==> src/rtl/strip_row_emitter.sv <==
// rtl/strip_row_emitter.sv - extracts a fixed column window from a 1-bit raster stream
// and emits one strip beat per image row.
module strip_row_emitter #(
  parameter int IMG_W     = 300,
  parameter int IMG_H     = 200,
  parameter int COL_START = 0,
  parameter int STRIP_W   = 200,
  parameter int ROW_W     = 8
) (
  input  logic               clk,
  input  logic               rst,
  input  logic               pix_valid,
  output logic               pix_ready,
  input  logic               pix_data,
  input  logic               pix_sof,
  output logic               row_valid,
  input  logic               row_ready,
  output logic [STRIP_W-1:0] row_data,
  output logic [ROW_W-1:0]   row_idx,
  output logic               row_last,
  output logic               frame_done,
  output logic               sync_err
);

  localparam int CW = (IMG_W > 1) ? $clog2(IMG_W) : 1;
  localparam logic [CW-1:0]    COL_MAX = CW'(IMG_W - 1);
  localparam logic [ROW_W-1:0] ROW_MAX = ROW_W'(IMG_H - 1);
  localparam logic [CW-1:0]    WIN_LO  = CW'(COL_START);
  localparam logic [CW-1:0]    WIN_HI  = CW'(COL_START + STRIP_W - 1);
  localparam logic [CW:0]      WIN_SZ  = (CW+1)'(STRIP_W);

  typedef enum logic {IDLE, CAPTURE} state_t;

  state_t             state, state_nx;
  logic [CW-1:0]      col, col_eff;
  logic [ROW_W-1:0]   row, row_eff;
  logic [STRIP_W-1:0] sr, sr_nx;
  logic [CW:0]        win_off;
  logic               acc, take, in_win, col_end, frame_end, row_done;

  assign pix_ready = ~row_valid | row_ready;
  assign acc       = pix_valid & pix_ready;
  // An SOF beat always counts as pixel (0,0), whatever the current position.
  assign take      = acc & (pix_sof | (state == CAPTURE));
  assign col_eff   = pix_sof ? '0 : col;
  assign row_eff   = pix_sof ? '0 : row;
  // Wrapping subtraction makes columns left of the window look huge.
  assign win_off   = {1'b0, col_eff} - {1'b0, WIN_LO};
  assign in_win    = win_off < WIN_SZ;
  assign col_end   = col_eff == COL_MAX;
  assign frame_end = col_end & (row_eff == ROW_MAX);
  assign row_done  = in_win & (col_eff == WIN_HI);

  always_comb begin
    sr_nx = sr >> 1;
    sr_nx[STRIP_W-1] = pix_data;
  end

  always_ff @(posedge clk or posedge rst) begin
    if (rst) state <= IDLE;
    else     state <= state_nx;
  end

  always_comb begin
    state_nx = state;
    if (take) state_nx = frame_end ? IDLE : CAPTURE;
  end

  always_ff @(posedge clk or posedge rst) begin
    if (rst) begin
      col        <= '0;
      row        <= '0;
      sr         <= '0;
      row_valid  <= 1'b0;
      row_data   <= '0;
      row_idx    <= '0;
      row_last   <= 1'b0;
      frame_done <= 1'b0;
      sync_err   <= 1'b0;
    end else begin
      frame_done <= take & frame_end;
      if (take & pix_sof & (state == CAPTURE)) sync_err <= 1'b1;
      if (take) begin
        if (in_win) sr <= sr_nx;
        if (frame_end) begin
          col <= '0;
          row <= '0;
        end else if (col_end) begin
          col <= '0;
          row <= row_eff + 1'b1;
        end else begin
          col <= col_eff + 1'b1;
          row <= row_eff;
        end
      end
      // take implies pix_ready, so a new row never overwrites an unaccepted one.
      if (take & row_done) begin
        row_valid <= 1'b1;
        row_data  <= sr_nx;
        row_idx   <= row_eff;
        row_last  <= row_eff == ROW_MAX;
      end else if (row_ready) begin
        row_valid <= 1'b0;
      end
    end
  end

endmodule
==> config.mk <==
export PLATFORM = asap7
export DESIGN_NAME = strip_row_emitter
export DESIGN_NICKNAME = d
export VERILOG_FILES = /design/src/rtl/strip_row_emitter.sv
export SDC_FILE = /design/constraint.sdc
export NUM_CORES = 1
export LEC_CHECK = 0
export ABC_AREA = 1
export BUFFER_PORTS_ARGS = -buffer_cell BUFx3_ASAP7_75t_R
export CORE_UTILIZATION = 30
export CORNER = TC
export DETAILED_ROUTE_END_ITERATION = 10
export GPL_ROUTABILITY_DRIVEN = 1
export GPL_TIMING_DRIVEN = 0
export HOLD_SLACK_MARGIN = 8.0
export PLACE_DENSITY = 0.45
export SYNTH_ARGS = -nofsm -noshare
export SYNTH_HDL_FRONTEND = slang
export SYNTH_SLANG_ARGS = --single-unit
==> constraint.sdc <==
# times in ps, capacitances in fF
create_clock -name clk -period 2960 [get_ports clk]
set_input_delay 148 -clock clk [delete_from_list [all_inputs] [get_ports clk]]
set_output_delay 148 -clock clk [all_outputs]
set_load 1 [all_outputs]
## Yosys cells after proc, flatten, opt, wreduce, memory -nomap -nowiden

Cells that the tools add are included.

| storage, ports and cells | value |
|---|---|
| flip-flop bits (word level) | 430 |
| input port bits | 6 |
| output and inout port bits | 213 |
| word-level logic and storage cells | 38 |

| operators by class | value |
|---|---|
| $add $sub $neg | 2 |
| order comparisons | 1 |
| equal/unequal tests | 3 |
| multiplexer cells | 9 |
| bitwise gates (word level) | 11 |
| reductions and logical operators | 2 |

Operator list:

| operator | number |
|---|---|
| 9-bit two-way mux | 3 |
| 8-bit two-way mux | 3 |
| 9-bit by 1-bit adder with 9-bit output, second input constant | 1 |
| 9-bit by 8-bit equality test with 1-bit output, second input constant | 1 |
| 9-bit equality test, second input constant | 1 |
| 9-bit by 8-bit less-than comparator with 1-bit output, second input constant | 1 |
| 8-bit by 1-bit adder with 8-bit output, second input constant | 1 |
| 1-bit bitwise AND | 8 |
| 8-bit equality test, second input constant | 1 |
| 1-bit two-way mux | 3 |
| 1-bit OR | 2 |
| 2-bit AND reduction | 1 |
| 2-bit nonzero test | 1 |
| 1-bit inverter | 1 |

## Depth between registers and ports, before layout

Gate-level depths: netlist of the first run.

| logic depth | value |
|---|---|
| depth in word-level cells | 6 |
| mapped depth | 12 |
| mapped depth without buffers | 8 |

## Worst setup path after synthesis of the first run

Ideal clock, no wire load.

| timing path | value |
|---|---|
| path kind | input -> register |
| start point | input pix_sof |
| end point | register row_idx[0] |
| library setup time | 28.4 ps |
| arrival | 393.9 ps |
| required time | 2931.6 ps |
| slack | 2537.7 ps |
| stages on the path | 10 |
| path buffers | 4 |
| path through | BUFx4f NOR3x1 NAND2x1 INVx1 NAND3x1 BUFx3 BUFx3 BUFx3 OAI21x1 OAI21x1 |

| on the way | value |
|---|---|
| longest elaborated chain between the ends | 4 |
| elaborated cells on any way between the ends | 8 |
| classes of those cells | order compare: 1; eq/ne: 1; mux: 2; bitwise: 4 |

Ends and longest elaborated chain:

| what | RTL line | text |
|---|---|---|
| start: declaration | 15 | `input logic pix_sof,` |
| 9-bit two-way mux | 45 | `assign col_eff = pix_sof ? '0 : col;` |
| 9-bit by 8-bit less-than comparator with 1-bit output or 9-bit by 8-bit equality test with 1-bit output (tied branches) | 49, 52 |  |
| 1-bit bitwise AND | 52 | `assign row_done = in_win & (col_eff == WIN_HI);` |
| 1-bit bitwise AND | 97 | `if (take & row_done) begin` |
| end signal: assignment | 100 | `row_idx <= row_eff;` |
| end: declaration | 19 | `output logic [ROW_W-1:0] row_idx,` |

Several ways; a longest one is shown, not always the timed one.
A chain may end at the register's enable or synchronous reset.

## Final worst setup path of the first run

| timing path | value |
|---|---|
| start point | register state |
| end point | register row_data[113] |

| on the way | value |
|---|---|
| longest elaborated chain between the ends | 3 |

Ends and longest elaborated chain:

| what | RTL line | text |
|---|---|---|
| start: declaration | 34 | `state_t state, state_nx;` |
| start signal: assignment | 61 | `else state <= state_nx;` |
| 1-bit OR | 44 | `assign take = acc & (pix_sof \| (state == CAPTURE));` |
| 1-bit bitwise AND | 44 |  |
| 1-bit bitwise AND | 97 |  |
| end signal: assignment | 99 | `row_data <= sr_nx;` |
| end: declaration | 18 | `output logic [STRIP_W-1:0] row_data,` |

No other way between the ends.

==> results of run 1 <==
==> synthesized netlist by cell type <==
master	instances
OAI21x1	626
DFFASRHQNx1	429
INVx1	245
OR3x1	198
BUFx2	119
NAND2x1	33
NOR2x1	23
BUFx6f	14
NOR3x1	10
AO21x1	8
AOI21x1	8
AND3x1	7
NAND3x1	7
XOR2x2	7
AND2x2	5
BUFx3	5
OR2x2	4
OA21x2	3
OAI22x1	3
INVx2	2
NOR2x2	2
NOR3x2	2
AND3x2	1
AND4x1	1
AND5x1	1
BUFx4f	1
TIEHIx1	1
XNOR2x2	1
==> layout make-up <==
type	instances	area [µm²]
Sequential cell	429	162.6
Tap cell	286	8.340
Clock buffer	35	9.433
Timing Repair Buffer	226	22.69
Multi-Input combinational cell	950	104.2
Clock inverter	14	1.866
Fill cell	4596	604.0
Buffer	139	11.27
Tie cell	429	18.76
Inverter	247	10.88
==> where the power goes <==
part	internal, µW	leakage, µW	total (µW)	switching (µW)
clock network	70.0	0.0166	136	66.3
registers	147	0.0643	178	30.4
logic	21.3	0.183	51.5	30.0
==> state kept, by name (all words and copies together), names as in the netlist <==
register and flops:
row_data 200, sr 199, col 9, row 8, row_idx 8, frame_done 1
row_last 1, row_valid 1, state 1, sync_err 1
==> metal layers <==
layer	track usage	up-vias
M7	0	-
M6	0	0
M5	0.01320	0
M4	0.01828	151
M3	0.1442	636
M2	0.1724	10865
M1	-	6745
==> stage by stage <==
step           hold slack, ps  cells  total power, µW  cell area, µm²
5_1_grt                 51.77   2755            379.8           350.1
6_report                52.14   2755            365.5           350.1
3_5_place_dp            57.23   2706            233.1           338.8
3_3_place_gp            55.89   2697            232.4           335.0
4_1_cts                 51.41   2755            369.9           350.1
2_1_floorplan           53.82   2194            222.3           307.7
==> cell families (layout without fill, tap and decap cells) <==
group	Yosys count	count (layout)
compound gates	648	648
xor+xnor	8	8
buf+inv	386	661
flops	429	429
other cells	1	429
simple gates	294	294
==> how the worst max path moves through the flow <==
stage,endpoint,slack (ps),cells after the start
final,row_data[113]$_DFFE_PP0P_,2541,10
after global routing,row_data[47]$_DFFE_PP0P_,2514,10
after CTS,row_data[113]$_DFFE_PP0P_,2527,10
after detailed placement,row_data[43]$_DFFE_PP0P_,2450,10
after global placement,row_data[87]$_DFFE_PP0P_,1172,2
after floorplan,col[0]$_DFFE_PP0P_,1616,1
==> metrics.md, run 1 <==
| Metric | Value |
|---|---|
| Status | `finished, final reports clean` |
| Minimum clock period | `418.9 ps` |
| Hpwl dp | `4638 µm` |
| Post-synthesis cell area | `289.0 µm²` |
| Worst Tran Pin Value | `118.9 ps` |
| FF-to-FF setup slack | `2541 ps` |
| Die Ht | `33.04 µm` |
| Worst setup startpoint | `state$_DFFE_PP0P_` |
| Hold depth | `1` |
| DR top layer | `M5` |
| Kind of end point of the critical path | `flop` |
| Antenna Violating Nets Remaining | `0` |
| Chip width | `33.04 µm` |
| Grt ovf | `0` |
| Slowest CP cell | `DFFASRHQNx1` |
| Vias per std cell | `6.678` |
| # IOs | `219` |
| Initial DRT Pass Iterations | `4` |
| Post-synth top area share | `0.5627` |
| Worst-path cell chain | `INVx1, NOR2x1, NOR3x2, NAND2x1, NOR2x2, INVx2, BUFx2, BUFx2, OAI21x1, OAI21x1` |
| Adder and majority cell fraction of the synthesized area | `0` |
| Period utilization | `0.1415` |
| P per Cell Area | `1044 nW/µm²` |
| Postcts setup bufs | `0` |
| Synth cell types | `28` |
| Worst rel slew slack | `0.6286` |
| Clock transition at the registers of the reported paths | `17 ps` |
| Clk sinks | `429` |
| Hold Fails Final Rpt | `0` |
| CP peak stage delay | `70 ps` |
| Largest area contributor in the netlist | `DFFASRHQNx1` |
| Routed M3 length | `3165 µm` |
| FMAX | `2387 MHz` |
| Final Skew | `14.08 ps` |
| Compound-Gate Fraction of Synth Area | `0.2609` |
| Post-CTS Hold Buffers | `0` |
| Vias in the first global route | `17018` |
| CTS H-tree lvls | `1` |
| FP Rows | `114` |
| Worst-path maximum fanout | `10` |
| WL M4 | `416 µm` |
| Fin. max-slew vios | `0` |
| Routed Wire Length | `6429 µm` |
| Worst EP required | `3035 ps` |
| Max clock buf depth | `3` |
| Pin count of the biggest net entering global routing | `56` |
| TritonCTS Buffers | `27` |
| Post-synthesis register bit count | `429` |
| Final Setup Violations | `0` |
| Worst Setup Start Kind | `flop` |
| Wire per inst | `2.334 µm` |
| CTS Root Buffer Type | `BUFx8` |
| Share of cells above drive strength 1 | `0.1790` |
| Synthesis-to-finish area growth | `21.14%` |
| GP Congestion | `0.5384` |
| Leading cell type in the layout, fill and taps excluded | `OAI21x1` |
| Post-CTS Resized | `0` |
| Setup ws final | `2541 ps` |
| Reg2reg end | `row_data[113]$_DFFE_PP0P_` |
| Critical path class | `flop to flop` |
| Starting DRT DRC Count | `438` |
| Post-layout util | `0.3669` |
| Port Buf Inserts | `217` |
| Gate Count Post-Synth | `1766` |
| # diodes | `0` |
| Via Count | `18397` |
| # DRC | `0` |
| Die area | `1091 µm²` |
| RSZ-0062 raised after global routing | `false` |
| Hold endpoint | `row_data[7]$_DFFE_PP0P_` |
| YS warnings | `1` |
| CTS tree | `built` |
| Main combinational cell family by area after synthesis | `compound AO/OA/AOI/OAI gates` |
| Overall Global Routing Usage | `0.07115` |
| CP top delay family | `simple AND/OR/NAND/NOR gates` |
| Nets | `2455` |
| M2 wire length | `2648 µm` |
| Pre-CTS setup slack | `2450 ps` |
| First-pass GRT wire length | `9919 µm` |
| Syn avg cell area | `0.1636 µm²` |
| Final setup TNS | `0 ps` |
| Hold WC Path Type | `flop to flop` |
| Initial Util | `0.3029` |
| Worst r2r src | `state$_DFFE_PP0P_` |
| Commonest cells after routing, fill and taps aside | `OAI21x1, DFFASRHQNx1, TIEHIx1` |
| Xor/xnor share of the synthesized area | `0.004440` |
| Clock Latency Late Sink | `106 ps` |
| Total of max-cap violations | `0` |
| Worst Path Arrival | `494 ps` |
| Largest cells by area after synthesis | `DFFASRHQNx1, OAI21x1, OR3x1` |
| Peak supply drop | `469.2 µV` |
| Critical path buffers and inverters | `4` |
| Hold Path Origin | `sr[8]$_DFFE_PP0P_` |
| Leak | `0.2634 µW` |
| Post-synthesis sequential area ratio | `0.5627` |
| Post-synthesis simple-gate area fraction | `0.09530` |
| CORE AREA | `954.1 µm²` |
| Number of cells on the worst reg-to-reg path | `10` |
(Power assumes the default switching activity.)
==> inputs of run 2 (changes only) <==
Settings changed: ABC_AREA 1 to 0.
Clock period 2960 ps to 410 ps, I/O delays scaled along.
==> metrics.md, run 2 <==
| Metric | Value |
|---|---|
| Post-synthesis register bit count | `429 (unchanged)` |
| Compound-Gate Fraction of Synth Area | `0.1781 (was 0.2609)` |
| DP Cell Count | `2616 (was 2706)` |
| Post-synthesis sequential area ratio | `0.5870 (was 0.5627)` |
| FF-to-FF setup slack | `47 ps (was 2541 ps)` |
| # IOs | `219 (unchanged)` |
| Adder and majority cell fraction of the synthesized area | `0 (unchanged)` |
| Post-synthesis simple-gate area fraction | `0.1567 (was 0.09530)` |
| Postcts setup bufs | `0 (unchanged)` |
| Peak supply drop | `3099 µV (was 469.2 µV)` |
| Top FF cell, synth | `DFFASRHQNx1 (unchanged)` |
| CORE AREA | `917.7 µm² (was 954.1 µm²)` |
| Pwr Total | `2119 µW (was 365.5 µW)` |
| Worst Path Arrival | `436 ps (was 494 ps)` |
| Chip width | `32.39 µm (was 33.04 µm)` |
| Total of max-cap violations | `0 (unchanged)` |
| CTS H-tree lvls | `1 (unchanged)` |
| Final Skew | `11.03 ps (was 14.08 ps)` |
| Largest cells by area after synthesis | `DFFASRHQNx1, AOI21x1, OA21x2 (was DFFASRHQNx1, OAI21x1, OR3x1)` |
| Clock Latency Late Sink | `100 ps (was 106 ps)` |
| Post-synthesis cell area | `277.1 µm² (was 289.0 µm²)` |
| Gate Count Post-Synth | `1687 (was 1766)` |
| Pre-CTS setup slack | `62.01 ps (was 2450 ps)` |
| Largest reg by FF count | `row_data (unchanged)` |
| Port Buf Inserts | `217 (unchanged)` |
| FF+latch area | `162.6 µm² (unchanged)` |
| RSZ-0062 raised after global routing | `false (unchanged)` |
| Kind of end point of the critical path | `flop (unchanged)` |
| Die Ht | `32.39 µm (was 33.04 µm)` |
| FP Rows | `112 (was 114)` |
| Synth cell types | `32 (was 28)` |
| Leak | `0.2964 µW (was 0.2634 µW)` |
| Worst Setup Start Kind | `flop (unchanged)` |
| GP Congestion | `0.5396 (was 0.5384)` |
| Antenna Violating Nets Remaining | `0 (unchanged)` |
| Overall Global Routing Usage | `0.06477 (was 0.07115)` |
| Max reg flops | `200 (unchanged)` |
| CTS tree | `built (unchanged)` |
| # diodes | `0 (unchanged)` |
| Minimum clock period | `362.7 ps (was 418.9 ps)` |
| # DRC | `0 (unchanged)` |
| Fin. max-slew vios | `0 (unchanged)` |
| Main combinational cell family by area after synthesis | `compound AO/OA/AOI/OAI gates (unchanged)` |
| Critical path class | `flop to flop (unchanged)` |
| Clk sinks | `429 (unchanged)` |
| Share of cells above drive strength 1 | `0.3433 (was 0.1790)` |
| Syn avg cell area | `0.1642 µm² (was 0.1636 µm²)` |
| WL M4 | `368 µm (was 416 µm)` |
| Routed Wire Length | `5665 µm (was 6429 µm)` |
| Hold depth | `6 (was 1)` |
| Final Setup Violations | `0 (unchanged)` |
| Async SR Flop Fraction | `1.000 (unchanged)` |
| Nets | `2389 (was 2455)` |
| Hold endpoint | `col[5]$_DFFE_PP0P_ (was row_data[7]$_DFFE_PP0P_)` |
| Synthesis-to-finish area growth | `21.89% (was 21.14%)` |
| Via Count | `16685 (was 18397)` |
| Worst r2r src | `row_valid$_DFFE_PP0P_ (was state$_DFFE_PP0P_)` |
| Grt ovf | `0 (unchanged)` |
| Hold Path Origin | `row_ready (was sr[8]$_DFFE_PP0P_)` |
| M2 wire length | `2418 µm (was 2648 µm)` |
| FMAX | `2757 MHz (was 2387 MHz)` |
| Multi-input gate area in the final layout | `92.93 µm² (was 104.2 µm²)` |
| DR top layer | `M5 (unchanged)` |
| Fillers | `4445 (was 4596)` |
| Vias per std cell | `6.216 (was 6.678)` |
| Initial Util | `0.3019 (was 0.3029)` |
| Max clock buf depth | `3 (unchanged)` |
| Hold Fails Final Rpt | `0 (unchanged)` |
| Die area | `1049 µm² (was 1091 µm²)` |
| CTS Root Buffer Type | `BUFx8 (unchanged)` |
| Routed M3 length | `2692 µm (was 3165 µm)` |
| Xor/xnor share of the synthesized area | `0.0005789 (was 0.004440)` |
| Reg2reg end | `sr[61]$_DFFE_PP0P_ (was row_data[113]$_DFFE_PP0P_)` |
| Worst-path maximum fanout | `10 (unchanged)` |
| YS warnings | `1 (unchanged)` |
| Starting DRT DRC Count | `313 (was 438)` |
| Worst Tran Pin Value | `236.5 ps (was 118.9 ps)` |
| Worst EP required | `483 ps (was 3035 ps)` |
| Status | `finished, final reports clean (unchanged)` |
| Clock transition at the registers of the reported paths | `17 ps (about the same)` |
| Top-count cell post-synth | `DFFASRHQNx1 (was OAI21x1)` |
| P per Cell Area | `6276 nW/µm² (was 1044 nW/µm²)` |
| Wire per inst | `2.111 µm (was 2.334 µm)` |
| Vias in the first global route | `15799 (was 17018)` |
| Hold WC Path Type | `input pin to flop (was flop to flop)` |
| Commonest cells after routing, fill and taps aside | `DFFASRHQNx1, TIEHIx1, BUFx3 (was OAI21x1, DFFASRHQNx1, TIEHIx1)` |
| Synth cell count leaders | `DFFASRHQNx1, INVx1, OA21x2 (was OAI21x1, DFFASRHQNx1, INVx1)` |
| Final non-filler cell total | `2684 (was 2755)` |
| Setup ws final | `47.29 ps (was 2541 ps)` |
| Worst rel slew slack | `0.2610 (was 0.6286)` |
| Hold Worst Slack | `14.60 ps (was 52.14 ps)` |
| First-pass GRT wire length | `8787 µm (was 9919 µm)` |
| Biggest regs | `row_data: 200 flops, sr: 199 flops, col: 9 flops (unchanged)` |
| Pin count of the biggest net entering global routing | `117 (was 56)` |
| Largest area contributor in the netlist | `DFFASRHQNx1 (unchanged)` |
| TritonCTS Buffers | `27 (unchanged)` |
| Initial DRT Pass Iterations | `4 (unchanged)` |
| Post-synth top area share | `0.5870 (was 0.5627)` |
| Number of cells on the worst reg-to-reg path | `10 (unchanged)` |
| Worst setup startpoint | `row_valid$_DFFE_PP0P_ (was state$_DFFE_PP0P_)` |
| Period utilization | `0.8847 (was 0.1415)` |
| Hpwl dp | `3891 µm (was 4638 µm)` |
## run 2: worst max-delay path by stage
stage | endpoint | slack (ps)
finish | sr[61]$_DFFE_PP0P_ | 47
global route | sr[56]$_DFFE_PP0P_ | 32
global placement | row_data[12]$_DFFE_PP0P_ | -205
detailed placement | sr[78]$_DFFE_PP0P_ | 62
CTS | sr[78]$_DFFE_PP0P_ | 45
floorplan | col[0]$_DFFE_PP0P_ | 0.6
## run 2: cells by family after synthesis
| logic type | Yosys count |
|---|---|
| flops | 429 |
| xor+xnor | 1 |
| buf+inv | 335 |
| other cells | 1 |
| compound gates | 452 |
| simple gates | 469 |
## run 2: cell type report
type | count | share of cell area
timing repair buffer | 239 | 0.06450
tie | 429 | 0.05557
buffer | 102 | 0.03333
clock buffer | 37 | 0.03022
inverter | 233 | 0.03065
sequential | 429 | 0.4816
clock inverter | 12 | 0.004706
multi-input combinational | 922 | 0.2752
tap | 281 | 0.02426
## run 2: what timing repair did
| item | CTS | global route |
|---|---|---|
| hold buffers | 19 | 0 |
| endpoints found under the setup margin | 0 | 0 |
| endpoints found under the hold margin | 141 | 0 |
## run 2: stage by stage
stage / setup TNS, ps / area [µm²] / utilization
2_1_floorplan: 0 / 295.8 / -
3_3_place_gp: -65450 / 323.0 / 0.3519
3_5_place_dp: 0 / 324.4 / 0.3535
4_1_cts: 0 / 337.7 / 0.3680
5_1_grt: 0 / 337.7 / 0.3680
6_report: 0 / 337.7 / 0.3680
## run 2: worst max-delay path, cell delays in order (launching register included)
cell and delay [ps]:
DFFASRHQNx1 61, OR2x2 27, BUFx2 19, BUFx6f 17
OA211x2 45, OA211x2 42, BUFx6f 26, BUFx12f 25
BUFx6f 28, AND2x2 22, AOI21x1 12
## run 2: layer usage
layer | vias up | global-route usage
M1 | 6239 | -
M2 | 9749 | 0.1588
M3 | 543 | 0.1295
M4 | 154 | 0.01726
M5 | 0 | 0.01200
M6 | 0 | 0
M7 | - | 0
## run 2: where the power goes
group	total (µW)	switching [µW]	internal, µW
Combinational	174	116	58.2
Sequential	934	25.3	909
Clock	1010	471	540
Total	2120	612	1510
==> inputs of run 3 (changes only) <==
Settings changed: CORE_UTILIZATION 30 to 37, PLACE_DENSITY 0.45 to not set.
==> metrics.md, run 3 (synthesis results as in run 2) <==
| Metric | Value |
|---|---|
| CP peak stage delay | `62 ps (was 61 ps)` |
| M2 wire length | `2136 µm (was 2418 µm)` |
| Nets | `2389 (unchanged)` |
| Port Buf Inserts | `217 (unchanged)` |
| Final non-filler cell total | `2654 (was 2684)` |
| Hold depth | `6 (unchanged)` |
| Pin count of the biggest net entering global routing | `101 (was 117)` |
| Minimum clock period | `364.1 ps (was 362.7 ps)` |
| Worst Tran Pin Value | `233.6 ps (was 236.5 ps)` |
| Fin. max-slew vios | `0 (unchanged)` |
| Hold Fails Final Rpt | `0 (unchanged)` |
| Hold WC Path Type | `input pin to flop (unchanged)` |
| CP Depth | `10 (unchanged)` |
| Biggest regs | `row_data: 200 flops, sr: 199 flops, col: 9 flops (unchanged)` |
| Worst-path cell chain | `OR2x2, BUFx2, BUFx6f, OA211x2, OA211x2, BUFx6f, BUFx12f, BUFx6f, AND2x4, AOI21x1 (was OR2x2, BUFx2, BUFx6f, OA211x2, OA211x2, BUFx6f, BUFx12f, BUFx6f, AND2x2, AOI21x1)` |
| TritonCTS Buffers | `25 (was 27)` |
| Starting DRT DRC Count | `477 (was 313)` |
| Routed Wire Length | `5294 µm (was 5665 µm)` |
| FMAX | `2746 MHz (was 2757 MHz)` |
| Max clock buf depth | `3 (unchanged)` |
| Worst Setup Start Kind | `flop (unchanged)` |
| Hpwl dp | `3837 µm (was 3891 µm)` |
| CTS Root Buffer Type | `BUFx8 (unchanged)` |
| Max reg flops | `200 (unchanged)` |
| Hold Worst Slack | `13.80 ps (was 14.60 ps)` |
| Synthesis-to-finish area growth | `21.35% (was 21.89%)` |
| WL M4 | `434 µm (was 368 µm)` |
| Wire per inst | `1.995 µm (was 2.111 µm)` |
| Worst EP required | `481 ps (was 483 ps)` |
| First-pass GRT wire length | `8436 µm (was 8787 µm)` |
| CTS H-tree lvls | `1 (unchanged)` |
| Clock transition at the registers of the reported paths | `19 ps (was 17 ps)` |
| Largest reg by FF count | `row_data (unchanged)` |
| CTS tree | `built (unchanged)` |
| Vias in the first global route | `15821 (was 15799)` |
| Final Skew | `10.68 ps (was 11.03 ps)` |
| Slowest CP cell | `DFFASRHQNx1 (unchanged)` |
| Via Count | `16731 (was 16685)` |
| Critical path class | `flop to flop (unchanged)` |
| Clock Latency Late Sink | `97 ps (was 100 ps)` |
| DP Cell Count | `2589 (was 2616)` |
| CORE AREA | `745.1 µm² (was 917.7 µm²)` |
| # IOs | `219 (unchanged)` |
| Routed M3 length | `2580 µm (was 2692 µm)` |
| Period utilization | `0.8881 (was 0.8847)` |
| Worst rel slew slack | `0.2701 (was 0.2610)` |
| Crit-path most repeated cell | `BUFx6f (unchanged)` |
| Worst Path Arrival | `435 ps (was 436 ps)` |
| Commonest cells after routing, fill and taps aside | `DFFASRHQNx1, TIEHIx1, BUFx3 (unchanged)` |
| FP Rows | `101 (was 112)` |
| Peak supply drop | `4515 µV (was 3099 µV)` |
| # DRC | `0 (unchanged)` |
| Grt ovf | `0 (unchanged)` |
| Vias per std cell | `6.304 (was 6.216)` |
| Number of cells on the worst reg-to-reg path | `10 (unchanged)` |
| RSZ-0062 raised after global routing | `false (unchanged)` |
| Die Ht | `29.36 µm (was 32.39 µm)` |
| Leak | `0.2957 µW (was 0.2964 µW)` |
| CP top delay family | `buffers and inverters (unchanged)` |
| P per Cell Area | `6110 nW/µm² (was 6276 nW/µm²)` |
| Chip width | `29.36 µm (was 32.39 µm)` |
| Share of cells above drive strength 1 | `0.3428 (was 0.3433)` |
| # diodes | `0 (unchanged)` |
| Final Setup Violations | `0 (unchanged)` |
| Critical path buffers and inverters | `5 (unchanged)` |
| Initial DRT Pass Iterations | `4 (unchanged)` |
| Total of max-cap violations | `0 (unchanged)` |
| GP Congestion | `0.5399 (was 0.5396)` |
| Initial Util | `0.3718 (was 0.3019)` |
| Die area | `862.2 µm² (was 1049 µm²)` |
| Worst-path maximum fanout | `10 (unchanged)` |
| Kind of end point of the critical path | `flop (unchanged)` |
| Clk sinks | `429 (unchanged)` |
| Overall Global Routing Usage | `0.07410 (was 0.06477)` |
| Antenna Violating Nets Remaining | `0 (unchanged)` |
| Status | `finished, final reports clean (unchanged)` |
==> run 3: cell count changes in the layout (fill, tap and decap cells not counted), sizes merged <==
cell     previous run  this run
INV               243       241
BUF               378       379
CKINVDC             2         1
==> run 3: what timing repair did <==
item | CTS | global route
endpoints found under the hold margin | 177 | 0
hold buffers | 20 | 0
endpoints found under the setup margin | 0 | 0
setup buffers | 0 | 0
==> run 3: cell type report <==
type	count	area (µm²)
fill	3714	408.9
sequential	429	162.6
multi-input combinational	922	92.93
timing repair buffer	241	22.29
tie	429	18.76
buffer	102	11.26
inverter	233	10.35
clock buffer	36	9.550
tap	253	7.377
clock inverter	9	1.079
==> run 3: worst reg2reg max path, delay by kind of cell (launching register included) <==
family                 cells  stage delay (ps)
AOI/OAI and AO/OA          3               97
DFF                        1               62
buffers and inverters      5              131
and+or+nand+nor            2               50
==> run 3: path summary, 6_finish.rpt <==
path                                                  end                   start  slack (ps)
worst max register to register         sr[76]$_DFFE_PP0P_   row_valid$_DFFE_PP0P_          46
min in group asynchronous       row_data[131]$_DFFE_PP0P_                     rst          21
worst min-delay path                  sr[199]$_DFFE_PP0P_                pix_data          14
worst min register to register     row_idx[0]$_DFFE_PP0P_  row_idx[0]$_DFFE_PP0P_          56
worst max-delay path                   sr[76]$_DFFE_PP0P_   row_valid$_DFFE_PP0P_          46
max in group asynchronous        row_data[38]$_DFFE_PP0P_                     rst         186
==> run 3: routing by layer <==
| metal | share of wire | GRT usage |
|---|---|---|
| M2 | 0.40 | 0.1809 |
| M3 | 0.49 | 0.1498 |
| M4 | 0.082 | 0.01985 |
| M5 | 0.027 | 0.01328 |
| M6 | 0 | 0 |
| M7 | 0 | 0 |
==> run 3: metrics by stage <==
step	setup WS, ps	power [µW]	utilization	setup TNS, ps	area [µm²]
floorplan	0.6302	1098	-	0	295.8
global placement	-173.9	1130	0.4324	-56662	322.2
detailed placement	63.12	1130	0.4349	0	324.0
CTS	49.89	2074	0.4512	0	336.2
global route	35.14	2124	0.4512	0	336.2
finish	45.90	2054	0.4512	0	336.2
==> run 3: where the power goes <==
group          leakage (µW)  switching [µW]  internal, µW
sequential           0.0742            25.2           909
clock                0.0158             447           499
combinational         0.206             115          59.5
total                 0.296             587          1470
